`config.mk`:
```
export PLATFORM = asap7
export DESIGN_NAME = preempt_handler
export DESIGN_NICKNAME = d
export VERILOG_FILES = /design/src/rtl/preempt_handler.sv
export SDC_FILE = /design/constraint.sdc
export NUM_CORES = 1
export LEC_CHECK = 0
export BUFFER_PORTS_ARGS = -buffer_cell BUFx2_ASAP7_75t_R
export CELL_PAD_IN_SITES_DETAIL_PLACEMENT = 0
export CELL_PAD_IN_SITES_GLOBAL_PLACEMENT = 2
export CORE_MARGIN = 1
export CORE_UTILIZATION = 44
export CORNER = TC
export DETAILED_ROUTE_END_ITERATION = 10
export PLACE_DENSITY_LB_ADDON = 0.1
export SYNTH_ARGS = -nofsm -noshare
export SYNTH_HDL_FRONTEND = slang
export SYNTH_SLANG_ARGS = --single-unit
```
`constraint.sdc`:
```
# times in ps, capacitances in fF
create_clock -name clock -period 690 [get_ports clock]
set_clock_uncertainty 10 [all_clocks]
set_input_delay 69 -clock clock [delete_from_list [all_inputs] [get_ports clock]]
set_output_delay 69 -clock clock [all_outputs]
set_load 5 [all_outputs]
```
`src/rtl/preempt_handler.sv`:
```
// Preemption consumer: on a timer preempt, waits for an instruction boundary, saves the PC,
// picks the next runnable process round-robin and reloads PC. Optional macro: PREEMPT_STATS_EN.
module preempt_handler #(
  parameter int  PID_WIDTH = 2,
  parameter int  PC_WIDTH  = 8,
  localparam int NUM_PROC  = 2 ** PID_WIDTH
) (
  input  logic                 clock,
  input  logic                 reset,
  input  logic                 preemptSignal,
  input  logic                 instrDone,
  input  logic [PC_WIDTH-1:0]  pcIn,
  input  logic [NUM_PROC-1:0]  procActive,
`ifdef PREEMPT_STATS_EN
  output logic [15:0]          switchCount,
`endif
  output logic                 countSignal,
  output logic                 holdFetch,
  output logic                 irResetSel,
  output logic                 pcLoad,
  output logic [PC_WIDTH-1:0]  pcOut,
  output logic [PID_WIDTH-1:0] curProc
);

  typedef enum logic [2:0] {
    RUN     = 3'd0,
    PENDING = 3'd1,
    SAVE    = 3'd2,
    SELECT  = 3'd3,
    LOAD    = 3'd4
  } state_t;

  state_t               state;
  state_t               state_next;
  logic [PID_WIDTH-1:0] cur_proc;
  logic [PID_WIDTH-1:0] next_proc;
  logic [PC_WIDTH-1:0]  saved_pc;
  logic [PC_WIDTH-1:0]  ctx [NUM_PROC];
  logic                 run_count;

  // Round-robin pick starting after cur; cur itself is the last candidate and the fallback.
  function automatic logic [PID_WIDTH-1:0] pick_next(
    input logic [PID_WIDTH-1:0] cur,
    input logic [NUM_PROC-1:0]  mask
  );
    logic [PID_WIDTH-1:0] idx;
    logic                 found;
    pick_next = cur;
    found     = 1'b0;
    for (int i = 1; i <= NUM_PROC; i++) begin
      idx = cur + PID_WIDTH'(i);
      if (!found && mask[idx]) begin
        pick_next = idx;
        found     = 1'b1;
      end
    end
  endfunction

  always_ff @(posedge clock or posedge reset) begin
    if (reset) begin
      state <= RUN;
    end else begin
      state <= state_next;
    end
  end

  always_comb begin
    state_next = state;
    run_count  = 1'b0;
    holdFetch  = 1'b0;
    irResetSel = 1'b0;
    pcLoad     = 1'b0;
    pcOut      = '0;
    case (state)
      RUN: begin
        run_count = 1'b1;
        if (preemptSignal) begin
          state_next = instrDone ? SAVE : PENDING;
        end
      end
      PENDING: begin
        if (instrDone) begin
          state_next = SAVE;
        end
      end
      SAVE: begin
        holdFetch  = 1'b1;
        irResetSel = 1'b1;
        state_next = SELECT;
      end
      SELECT: begin
        holdFetch  = 1'b1;
        irResetSel = 1'b1;
        state_next = LOAD;
      end
      LOAD: begin
        holdFetch  = 1'b1;
        irResetSel = 1'b1;
        pcLoad     = 1'b1;
        pcOut      = ctx[next_proc];
        state_next = RUN;
      end
      default: begin
        state_next = RUN;
      end
    endcase
  end

  // Timer enable drops the moment reset rises, not at the next edge.
  assign countSignal = run_count & ~reset;
  assign curProc     = cur_proc;

  always_ff @(posedge clock or posedge reset) begin
    if (reset) begin
      cur_proc  <= '0;
      next_proc <= '0;
      saved_pc  <= '0;
      for (int i = 0; i < NUM_PROC; i++) begin
        ctx[i] <= '0;
      end
    end else begin
      case (state)
        RUN: begin
          if (preemptSignal && instrDone) begin
            saved_pc <= pcIn;
          end
        end
        PENDING: begin
          if (instrDone) begin
            saved_pc <= pcIn;
          end
        end
        SAVE: begin
          ctx[cur_proc] <= saved_pc;
        end
        SELECT: begin
          next_proc <= pick_next(cur_proc, procActive);
        end
        LOAD: begin
          cur_proc <= next_proc;
        end
        default: begin
        end
      endcase
    end
  end

`ifdef PREEMPT_STATS_EN
  // Counts only real switches; self-switches leave it alone.
  always_ff @(posedge clock or posedge reset) begin
    if (reset) begin
      switchCount <= '0;
    end else if (state == LOAD && next_proc != cur_proc && switchCount != 16'hFFFF) begin
      switchCount <= switchCount + 16'd1;
    end
  end
`endif

endmodule

```
Yosys cells after proc, flatten, opt, wreduce, memory -nomap -nowiden
Index checks and enable logic that the tools add are counted.

word-level totals
  logic and storage cells = 77
  register bits = 47
  output and inout bits = 14

cells by class
  reductions and logical operators = 13
  equal/unequal tests = 7
  $add $sub $neg = 3
  $lt $le $gt $ge = 7
  muxes and demuxes = 35
  bitwise operators = 4

operators with widths
  kind                                                         count
  two-way mux 8 bit                                            6
  bitwise mux 32 bit                                           1
  binary-select mux 8 bit (select 2 bit)                       1
  demux 8 bit (select 2 bit)                                   1
  case mux 8 bit (2 select lines)                              1
  two-way mux 1 bit                                            13
  less-than comparator 2 x 3 -> 1 bit (second input constant)  4
  case mux 3 bit (4 select lines)                              1
  two-way mux 2 bit                                            5
  binary-select mux 1 bit (select 2 bit)                       4
  equality test 3 x 2 -> 1 bit (second input constant)         2
  >= comparator 3 bit (second input constant)                  2
  two-way mux 3 bit                                            2
  inequality test 2 bit (second input constant)                3
  inverter 2 -> 3 bit                                          2
  logical AND 1 bit                                            5
  adder 2 bit (second input constant)                          2
  equality test 3 x 1 -> 1 bit (second input constant)         1
  equality test 3 bit (second input constant)                  1
  logical NOT 1 bit                                            3
  logical NOT 3 bit                                            1
  less-than comparator 3 x 1 -> 1 bit (second input constant)  1
  AND reduction 3 bit                                          1
  OR reduction 3 bit                                           1
  other kinds (5)                                              5

Logic depth before layout (Yosys ltp)
Gate-level depths: netlist of the first run.

  depth in word-level cells = 16
  depth in mapped cells = 6
  mapped depth without buffers = 4

Least setup slack after synthesis of the first run
No wires, ideal clock.

  path kind = input -> output
  start point = input reset
  end point = output countSignal
  stages on the path = 2
  arrival = 284.8 ps
  required time = 611.0 ps
  path slack = 326.2 ps
  path buffers = 0
  cells stage by stage = INVx1 > AND4x1

on the way
  cells in the longest elaborated chain, start to end = 2

RTL lines
  element             RTL line  source
  start: declaration  9         input logic reset,
  inverter 1 bit      110       assign countSignal = run_count & ~reset;
  AND 1 bit           110
  end: declaration    17        output logic countSignal,

No other way between the ends.

Final worst setup path of the first run
  start point = register next_proc[0]
  end point = output pcOut[0]

on the way
  cells in the longest elaborated chain, start to end = 5

RTL lines
  element                                               RTL line  source
  start: declaration                                    36        logic [PID_WIDTH-1:0] next_proc;
  start signal: assignment                              137       next_proc <= pick_next(cur_proc, procActive);
  inverter 2 -> 3 bit (implied by the code)             100       pcOut = ctx[next_proc];
  binary-select mux 8 bit (select 2 bit)                100
  two-way mux 8 bit (implied by the code) (2 in a row)  100
  two-way mux 8 bit                                     74        case (state)
  end: declaration                                      21        output logic [PC_WIDTH-1:0] pcOut,

No other way between the ends. The select of a mux whose other input is x is not followed.

==> flow_summary.yaml, run 1 <==
setup_path:
  max_stage_delay_ps: 158
  crit_family: "flip-flops"
  crit_cells: 3
  timing.rr.end: "ctx[3]$_DFFE_PP0P_"
  r2r_slack_ps: 417
  crit_slowest_cell: "DFFASRHQNx1"
  r2r_start: "curProc[1]$_DFFE_PP0P_"
  worst_ep_required_time_ps: 611
  cp-end-kind: "output pin"
  start_kind: "flop"
  crit_start: "next_proc[0]$_DFFE_PP0P_"
  r2r_cells: 3
  critPathMaxFanout: 31
  worst-path-buf-inv: 1
  path_cells: "OA211x2 -> OA21x2 -> BUFx2"
  arrival_ps: 359
  crit_type: "reg2out"
  cp-endpoint: "pcOut[0]"
timing:
  slew_viol_final: 0
  setup_tns_ps: 0
  min_period_ps: 438
  rsz0062_at_grt: "no"
  hold_violations: 0
  setup_viol: 0
  tightest_slew_ps: 252
  max_slew_margin_pct: 21.2
  fmax_ghz: 2.28
  timing.final.crit_share_pct: 63.5
place:
  port_buffers: 29
  dp.cells: 382
  gp_congestion: 0.524
  dp_hpwl_um: 458
yosys:
  synthTopCellsByArea: "DFFASRHQNx1 47%, OA21x2 11%, NAND2x1 11%"
  synth_common_cells: "47 x DFFASRHQNx1, 46 x NAND2x1, 42 x OA21x2"
  yosys_warnings: 1
  synth_top_cell_by_area: "DFFASRHQNx1"
  avgSynthCellArea_sq_um: 0.149
  yosys_register_bits: 47
  syn-instance-count: 254
  synth_most_common_cell: "DFFASRHQNx1"
  netlist.area_leader.share_pct: 47.0
  synth_area_sq_um: 37.9
  async_flop_share_pct: 100
  yosys_most_used_dff: "DFFASRHQNx1"
  yosysSeqAreaShare_pct: 47.0
  ys_types: 30
detailed_routing:
  ant_nets: 0
  drt_iter0_drc: 60
  dr.pass1.iters: 3
  vias_per_cell: 6.11
  drcViolationCount: 0
  dr_wl_m4_um: 40
  drt-m2-wl_um: 284
  wl_m3_um: 320
  post_drt_wl_per_cell_um: 1.70
  wirelength_um: 663
  vias: 2382
power_and_ir_drop:
  p_seq_share_pct: 47.4
  vdd_drop_max_mv: 1.78
  power.density_mw_per_mm2: 9610
  swShare_pct: 39.7
  p_int_uw: 250
  clockPowerShare_pct: 10.6
  switchingPower_uw: 164
  p_leak_uw: 0.0291
  power_frac_comb_pct: 42.0
floorplanning:
  fp.dieArea_sq_um: 127
  core_sq_um: 84.8
  die_y_um: 11.3
  ios: 30
  initial_core_util_pct: 44.7
  die_w_um: 11.3
  rows: 34
finish:
  multiInputGateArea_sq_um: 16.7
  area_delta_synth_final_pct: 13.8
  fill_cells: 479
  layout.nets: 337
  antenna_cells: 0
  drive_gt1_share_pct: 39.8
  final_core_util_pct: 50.9
  final_cells: 390
  seq_area_sq_um: 17.8
clock_tree:
  path_clk_slew_ps: 43
  cts.sinks: 47
  cts_buffers: 5
  cts_root_buf: "BUFx2"
  cts_tree: "built"
  h-tree-depth: 2
  cts_setup_buffers: 0
  clockBufferDepth: 2
  cts_hold_buf: 0
  cts.repair.resized: 0
  clkLatencyLatePin_ps: 57
global_route:
  grt_overflow: 0
  grt_first_pass_wirelength_um: 1080
  grt_pass1_vias: 2170
  track_usage_pct: 6.84
  grt_max_degree: 49
job:
  maxCapViolCount: 0
min_path:
  hold_class: "in2reg"
run_status:
  status: "finished, final reports clean"
[cell usage in the layout (no fill, tap or decap), types with 2 or more instances in the layout]
master,count
BUFx8,2
OA21x2,42
NAND2x1,46
AND4x2,2
BUFx2,34
INVx4,2
AND2x2,16
AO32x1,2
DFFASRHQNx1,47
AO21x1,5
AND5x2,3
TIEHIx1,47
INVx1,27
AOI21x1,15
OA211x2,16
OR4x2,2
[final cells by class]
type                       instances  share of cell area [%]
clock inverter                     1                   0.203
tap                               68                    4.60
inverter                          31                    3.79
clock buffer                       7                    1.66
sequential                        47                    41.3
multi-input combinational        159                    38.6
tie                               47                    4.77
timing repair buffer              30                    5.10
[routing by layer]
metal  vias up  GRT usage, %  share of wire (%)
M1         932             -                  -
M2        1339          16.6                 43
M3          91          13.3                 48
M4          20          1.78                6.0
M5           0          1.81                2.6
M6           0             0                  0
M7           -             0                  0
[cells by family after synthesis]
family / after synthesis / share of synthesized area [%]
AO/OA/AOI/OAI: 84 / 24.5
AND/OR/NAND/NOR: 75 / 19.4
flip-flops: 47 / 47.0
buffers and inverters: 47 / 9.00
other: 1 / 0.115
[stage by stage]
step                      hold slack, ps  setup slack, ps  instance area (sq um)  total power [uW]
after floorplan                     46.8              326                   39.9               364
after global placement              48.4              316                   42.3               375
after detailed placement            48.9              317                   42.3               375
after CTS                           12.8              247                   43.1               417
after global routing                9.84              234                   43.1               432
final                               15.2              252                   43.1               415
[power by group through the flow]
| stage | logic (uW) | clock network, uW | registers (uW) |
|---|---|---|---|
| CTS | 175 | 45.0 | 197 |
| global placement | 174 | 0 | 201 |
| floorplan | 192 | 0 | 172 |
| finish | 174 | 44.0 | 197 |
| detailed placement | 175 | 0 | 201 |
| global route | 184 | 47.2 | 201 |
[worst register-to-register path, delay by kind of cell (launching register included)]
kind                   cells  stage delay (ps)
flip-flops                 1              113
AO/OA/AOI/OAI              1               40
AND/OR/NAND/NOR            1               75
buffers and inverters      1               23
[registers in the layout, summed over array words and instances, names as in the netlist]
signal	count
next_proc	2
ctx	32
saved_pc	8
state	3
curProc	2
[how the worst min path moves through the flow]
stage	startpoint	to	depth (start not counted)
3_3_place_gp	ctx[15]$_DFFE_PP0P_	ctx[15]$_DFFE_PP0P_	1
5_1_grt	pcIn[5]	saved_pc[5]$_DFFE_PP0P_	2
6_report	pcIn[3]	saved_pc[3]$_DFFE_PP0P_	2
4_1_cts	pcIn[3]	saved_pc[3]$_DFFE_PP0P_	2
3_5_place_dp	ctx[13]$_DFFE_PP0P_	ctx[13]$_DFFE_PP0P_	1
2_1_floorplan	ctx[10]$_DFFE_PP0P_	ctx[10]$_DFFE_PP0P_	1
Note: power is estimated with default switching activity, not from simulation.
==> inputs of run 2 (changes only) <==
--- a/config.mk
+++ b/config.mk
@@ -5,11 +5,12 @@
 export SDC_FILE = /design/constraint.sdc
 export NUM_CORES = 1
 export LEC_CHECK = 0
+export ABC_AREA = 1
 export BUFFER_PORTS_ARGS = -buffer_cell BUFx2_ASAP7_75t_R
 export CELL_PAD_IN_SITES_DETAIL_PLACEMENT = 0
 export CELL_PAD_IN_SITES_GLOBAL_PLACEMENT = 2
 export CORE_MARGIN = 1
-export CORE_UTILIZATION = 44
+export CORE_UTILIZATION = 41
 export CORNER = TC
 export DETAILED_ROUTE_END_ITERATION = 10
 export PLACE_DENSITY_LB_ADDON = 0.1
==> constraint.sdc (replaced) <==
# times in ps, capacitances in fF
create_clock -name clock -period 430 [get_ports clock]
set_clock_uncertainty 10 [all_clocks]
set_input_delay 43 -clock clock [delete_from_list [all_inputs] [get_ports clock]]
set_output_delay 43 -clock clock [all_outputs]
set_load 5 [all_outputs]
==> flow_summary.yaml, run 2 <==
finish:
  area_delta_synth_final_pct: 11.2
  top_regs: "ctx x32, saved_pc x8, state x3"
  final_core_util_pct: 46.5
  mostFrequentLayoutCells: "61 x AO21x1, 47 x NOR2x1, 47 x DFFASRHQNx1, 47 x TIEHIx1, 42 x BUFx2"
  final_common_cell: "AO21x1"
  layout.nets: 366
  largest_register: "ctx"
  drive_gt1_share_pct: 23.2
  antenna_cells: 0
  final_cell_area_sq_um: 44.4
  largest_register_ffs: 32
yosys:
  syn-instance-count: 275
  yosysSeqAreaShare_pct: 44.6
  ys_types: 29
  avgSynthCellArea_sq_um: 0.145
  yosys_register_bits: 47
  synth_area_sq_um: 39.9
  synth_common_cells: "61 x AO21x1, 47 x DFFASRHQNx1, 47 x NOR2x1"
  synthTopCellsByArea: "DFFASRHQNx1 45%, AO21x1 13%, NOR2x1 10%"
  async_flop_share_pct: 100
  synth_top_cell_by_area: "DFFASRHQNx1"
  synth_most_common_cell: "AO21x1"
  netlist.area_leader.share_pct: 44.6
  yosys_most_used_dff: "DFFASRHQNx1"
  yosys_warnings: 1
setup_path:
  r2r_start: "state[1]$_DFFE_PP0P_"
  r2r_cells: 4
  path_cells: "BUFx3 -> INVx1 -> AO21x1 -> AO21x1 -> AOI21x1 -> BUFx2"
  start_kind: "flop"
  max_stage_delay_ps: 62
  crit_slowest_cell: "DFFASRHQNx1"
  crit_family: "buffers and inverters"
  worst-path-buf-inv: 3
  arrival_ps: 328
  r2r_slack_ps: 121
  worst_ep_required_time_ps: 377
  critPathMaxFanout: 18
  timing.rr.end: "ctx[9]$_DFFE_PP0P_"
  crit_top_cell: "AO21x1"
  cp-end-kind: "output pin"
  crit_type: "reg2out"
global_route:
  grt_pass1_vias: 2335
  grt_max_degree: 48
  track_usage_pct: 6.53
  grt_overflow: 0
  grt_first_pass_wirelength_um: 1160
min_path:
  whs_path_depth: 3
  min_to: "state[0]$_DFFE_PP0P_"
  hold_start: "instrDone"
  hold_class: "in2reg"
detailed_routing:
  post_drt_wl_per_cell_um: 1.67
  vias_per_cell: 5.92
  vias: 2493
  drt-m2-wl_um: 330
  drt_iter0_drc: 55
  dr_wl_m4_um: 47
  dr.pass1.iters: 2
  ant_nets: 0
  wl_m3_um: 307
  wirelength_um: 702
  drcViolationCount: 0
timing:
  setup_tns_ps: 0
  hold_violations: 0
  max_slew_margin_pct: 51.6
  min_period_ps: 381
  tightest_slew_ps: 155
  holdWs_ps: 3.70
  rsz0062_at_grt: "no"
  timing.final.crit_share_pct: 88.6
  fmax_ghz: 2.63
  slew_viol_final: 0
  layout_setup_ws_ps: 49.1
  setup_viol: 0
clock_tree:
  cts_buffers: 5
  cts_tree: "built"
  clockBufferDepth: 2
  cts.sinks: 47
  h-tree-depth: 2
  cts_root_buf: "BUFx2"
  clkLatencyLatePin_ps: 56
  path_clk_slew_ps: 41
  cts.repair.resized: 0
floorplanning:
  rows: 36
  die_y_um: 11.9
  initial_core_util_pct: 41.8
  fp.dieArea_sq_um: 141
  core_sq_um: 95.5
  die_w_um: 11.9
  ios: 30
power_and_ir_drop:
  p_leak_uw: 0.0266
  vdd_drop_max_mv: 3.48
  power.density_mw_per_mm2: 15600
job:
  maxCapViolCount: 0
place:
  pre_cts_slack_ps: 116
  dp_hpwl_um: 489
  port_buffers: 29
  dpl_cell_area_sq_um: 43.4
  gp_congestion: 0.527
run_status:
  status: "finished, final reports clean"
run 2: changes by cell type after synthesis, sizes merged, moves of 8 or more:
cell   change
AO21      +66
NOR2      +47
OA21      -42
NAND2     -37
OA211     -16
AND3       +8
run 2: layout make-up:
class	count	area (sq um)
fillers	516	51.1
repair buffers	40	2.96
clock buffers	5	0.365
well taps	72	2.10
multi-input cells	183	17.8
tie cells	47	2.06
flip-flops and latches	47	17.8
clock inverters	1	0.0875
inverters	26	1.24
run 2: what timing repair did:
item | in CTS | in global routing
hold buffers | 8 | 0
endpoints found under the hold margin | 8 | 0
setup buffers | 0 | 0
run 2: worst max-delay path by stage:
stage	to	cells after the start	slack [ps]	from
finish	pcOut[0]	6	49	next_proc[0]$_DFFE_PP0P_
global route	pcOut[0]	6	31	next_proc[0]$_DFFE_PP0P_
CTS	pcOut[0]	6	46	next_proc[0]$_DFFE_PP0P_
detailed placement	pcOut[0]	6	116	next_proc[0]$_DFFE_PP0P_
global placement	pcOut[0]	6	118	next_proc[0]$_DFFE_PP0P_
floorplan	countSignal	2	124	reset
run 2: metrics by stage:
| stage | std cells | power (uW) |
|---|---|---|
| after floorplan | 321 | 636 |
| after global placement | 407 | 644 |
| after detailed placement | 407 | 643 |
| after CTS | 421 | 696 |
| after global routing | 421 | 725 |
| final | 421 | 691 |
run 2: where the power goes:
part / internal (uW) / switching, uW
combinational: 175 / 214
clock: 13.2 / 39.9
sequential: 199 / 50.1
run 2: cells by family (layout without fill, tap and decap cells):
| family | Yosys count | count (layout) | share of synthesized area, % |
|---|---|---|---|
| AOI/OAI and AO/OA | 94 | 94 | 23.1 |
| xor gates and xnor gates | 3 | 3 | 1.28 |
| buffers and inverters | 44 | 72 | 10.7 |
| DFF | 47 | 47 | 44.6 |
| other | 1 | 47 | 0.109 |
| and+or+nand+nor | 86 | 86 | 20.2 |
run 2: layer usage:
metal	track usage [%]	share of wire (%)	vias to the layer above
M5	1.51	2.3	0
M4	1.98	6.7	18
M3	11.8	44	104
M2	16.9	47	1375
M6	0	0	0
M7	0	0	-
M1	-	-	996
run 2: tightest hold or removal path: stages:
cell and delay (ps):
BUFx2 16, INVx1 9, AO32x1 24
==> inputs of run 3 (changes only) <==
--- a/config.mk
+++ b/config.mk
@@ -13,7 +13,8 @@
 export CORE_UTILIZATION = 41
 export CORNER = TC
 export DETAILED_ROUTE_END_ITERATION = 10
-export PLACE_DENSITY_LB_ADDON = 0.1
+export GPL_ROUTABILITY_DRIVEN = 0
+export PLACE_DENSITY_LB_ADDON = 0.08
 export SYNTH_ARGS = -nofsm -noshare
 export SYNTH_HDL_FRONTEND = slang
 export SYNTH_SLANG_ARGS = --single-unit
==> flow_summary.yaml, run 3 (synthesis results as in run 2) <==
run_status:
  status: "finished, final reports clean"
power_and_ir_drop:
  clockPowerShare_pct: 9.3
  switchingPower_uw: 308
  power_frac_comb_pct: 54.8
  vdd_drop_max_mv: 3.37
  p_seq_share_pct: 35.9
  p_int_uw: 399
  power.density_mw_per_mm2: 15600
  p_leak_uw: 0.0274
  swShare_pct: 43.6
setup_path:
  worst_ep_required_time_ps: 377
  r2r_cells: 3
  start_kind: "flop"
  r2r_slack_ps: 106
  cp-end-kind: "output pin"
  critPathMaxFanout: 18
  timing.rr.end: "ctx[1]$_DFFE_PP0P_"
  arrival_ps: 330
  r2r_start: "curProc[0]$_DFFE_PP0P_"
  crit_type: "reg2out"
floorplanning:
  rows: 36
  core_sq_um: 95.5
  initial_core_util_pct: 41.8
  die_w_um: 11.9
  fp.dieArea_sq_um: 141
  die_y_um: 11.9
  ios: 30
place:
  dp_hpwl_um: 492
  port_buffers: 29
  pre_cts_slack_ps: 111
timing:
  rsz0062_at_grt: "no"
  min_period_ps: 383
  slew_viol_final: 0
  timing.final.crit_share_pct: 89.1
  tightest_slew_ps: 158
  setup_viol: 0
  layout_setup_ws_ps: 46.7
  hold_violations: 0
  max_slew_margin_pct: 50.6
  setup_tns_ps: 0
  fmax_ghz: 2.61
global_route:
  track_usage_pct: 6.53
  grt_overflow: 0
  grt_pass1_vias: 2344
  grt_max_degree: 48
  grt_first_pass_wirelength_um: 1170
clock_tree:
  path_clk_slew_ps: 44
  clockBufferDepth: 2
  clkLatencyLatePin_ps: 57
  cts_tree: "built"
  cts_setup_buffers: 0
  cts_root_buf: "BUFx2"
  cts_hold_buf: 9
  cts.repair.resized: 0
  h-tree-depth: 2
  cts_buffers: 5
  cts.sinks: 47
detailed_routing:
  dr.pass1.iters: 3
  ant_nets: 0
  vias_per_cell: 5.89
  wirelength_um: 720
  vias: 2532
  drcViolationCount: 0
  drt_iter0_drc: 97
  post_drt_wl_per_cell_um: 1.67
min_path:
  hold_start: "pcIn[6]"
  whs_path_depth: 3
  hold_class: "in2reg"
  min_to: "saved_pc[6]$_DFFE_PP0P_"
finish:
  layout.nets: 373
  largest_register_ffs: 32
  antenna_cells: 0
  largest_register: "ctx"
  top_regs: "ctx x32, saved_pc x8, state x3"
  seq_area_sq_um: 17.8
  fill_cells: 529
  area_delta_synth_final_pct: 13.2
  multiInputGateArea_sq_um: 17.8
  mostFrequentLayoutCells: "61 x AO21x1, 50 x BUFx2, 47 x NOR2x1, 47 x DFFASRHQNx1, 47 x TIEHIx1"
  drive_gt1_share_pct: 25.1
  final_common_cell: "AO21x1"
job:
  maxCapViolCount: 0
==> run 3: cell types whose count changed in the layout (fill, tap and decap cells not counted), sizes merged <==
cell | previous run | this run
BUF | 45 | 54
==> run 3: worst max path at each step <==
stage / end / cells after the start / startpoint / slack (ps)
global placement: ctx[1]$_DFFE_PP0P_ / 3 / curProc[0]$_DFFE_PP0P_ / 111
CTS: pcOut[0] / 6 / next_proc[0]$_DFFE_PP0P_ / 44
finish: pcOut[0] / 6 / next_proc[0]$_DFFE_PP0P_ / 47
floorplan: countSignal / 2 / reset / 124
detailed placement: ctx[1]$_DFFE_PP0P_ / 3 / curProc[0]$_DFFE_PP0P_ / 111
global route: pcOut[0] / 6 / next_proc[0]$_DFFE_PP0P_ / 30
==> run 3: area by class of cell <==
cell class                 count  area share, %
tap                           72           4.64
timing repair buffer          47           7.67
multi-input combinational    183           39.4
sequential                    47           39.4
tie                           47           4.55
clock buffer                   7           1.35
clock inverter                 1          0.226
inverter                      26           2.74
==> run 3: stage by stage <==
step           total power [uW]  cell area, sq um  cells  hold slack [ps]  utilization, %
3_3_place_gp                645              43.4    407             57.5            45.4
3_5_place_dp                644              43.4    407             57.7            45.4
6_report                    706              45.2    430             6.24            47.3
5_1_grt                     737              45.2    430             1.20            47.3
4_1_cts                     710              44.8    424             1.86            46.9
2_1_floorplan               636              42.0    321             40.9               -
==> run 3: power groups by stage <==
stage / clock network [uW] / logic, uW / registers (uW)
after floorplan: 0 / 394 / 243
after global placement: 0 / 386 / 258
after detailed placement: 0 / 386 / 259
after CTS: 67.5 / 389 / 254
after global routing: 71.2 / 408 / 258
final: 65.9 / 387 / 253
==> run 3: critical path, cell delays in order (launching register included) <==
cell and delay [ps]:
DFFASRHQNx1 62, BUFx3 35, INVx1 61, AO21x1 40, AO21x1 24, AOI21x1 13
BUFx2 31
==> run 3: layer usage <==
| layer | vias up | track usage [%] | routed length (um) |
|---|---|---|---|
| M6 | 0 | 0 | 0 |
| M3 | 106 | 11.7 | 320 |
| M2 | 1394 | 17.1 | 337 |
| M1 | 1013 | - | - |
| M5 | 0 | 1.42 | 18 |
| M7 | - | 0 | 0 |
| M4 | 19 | 2.01 | 42 |
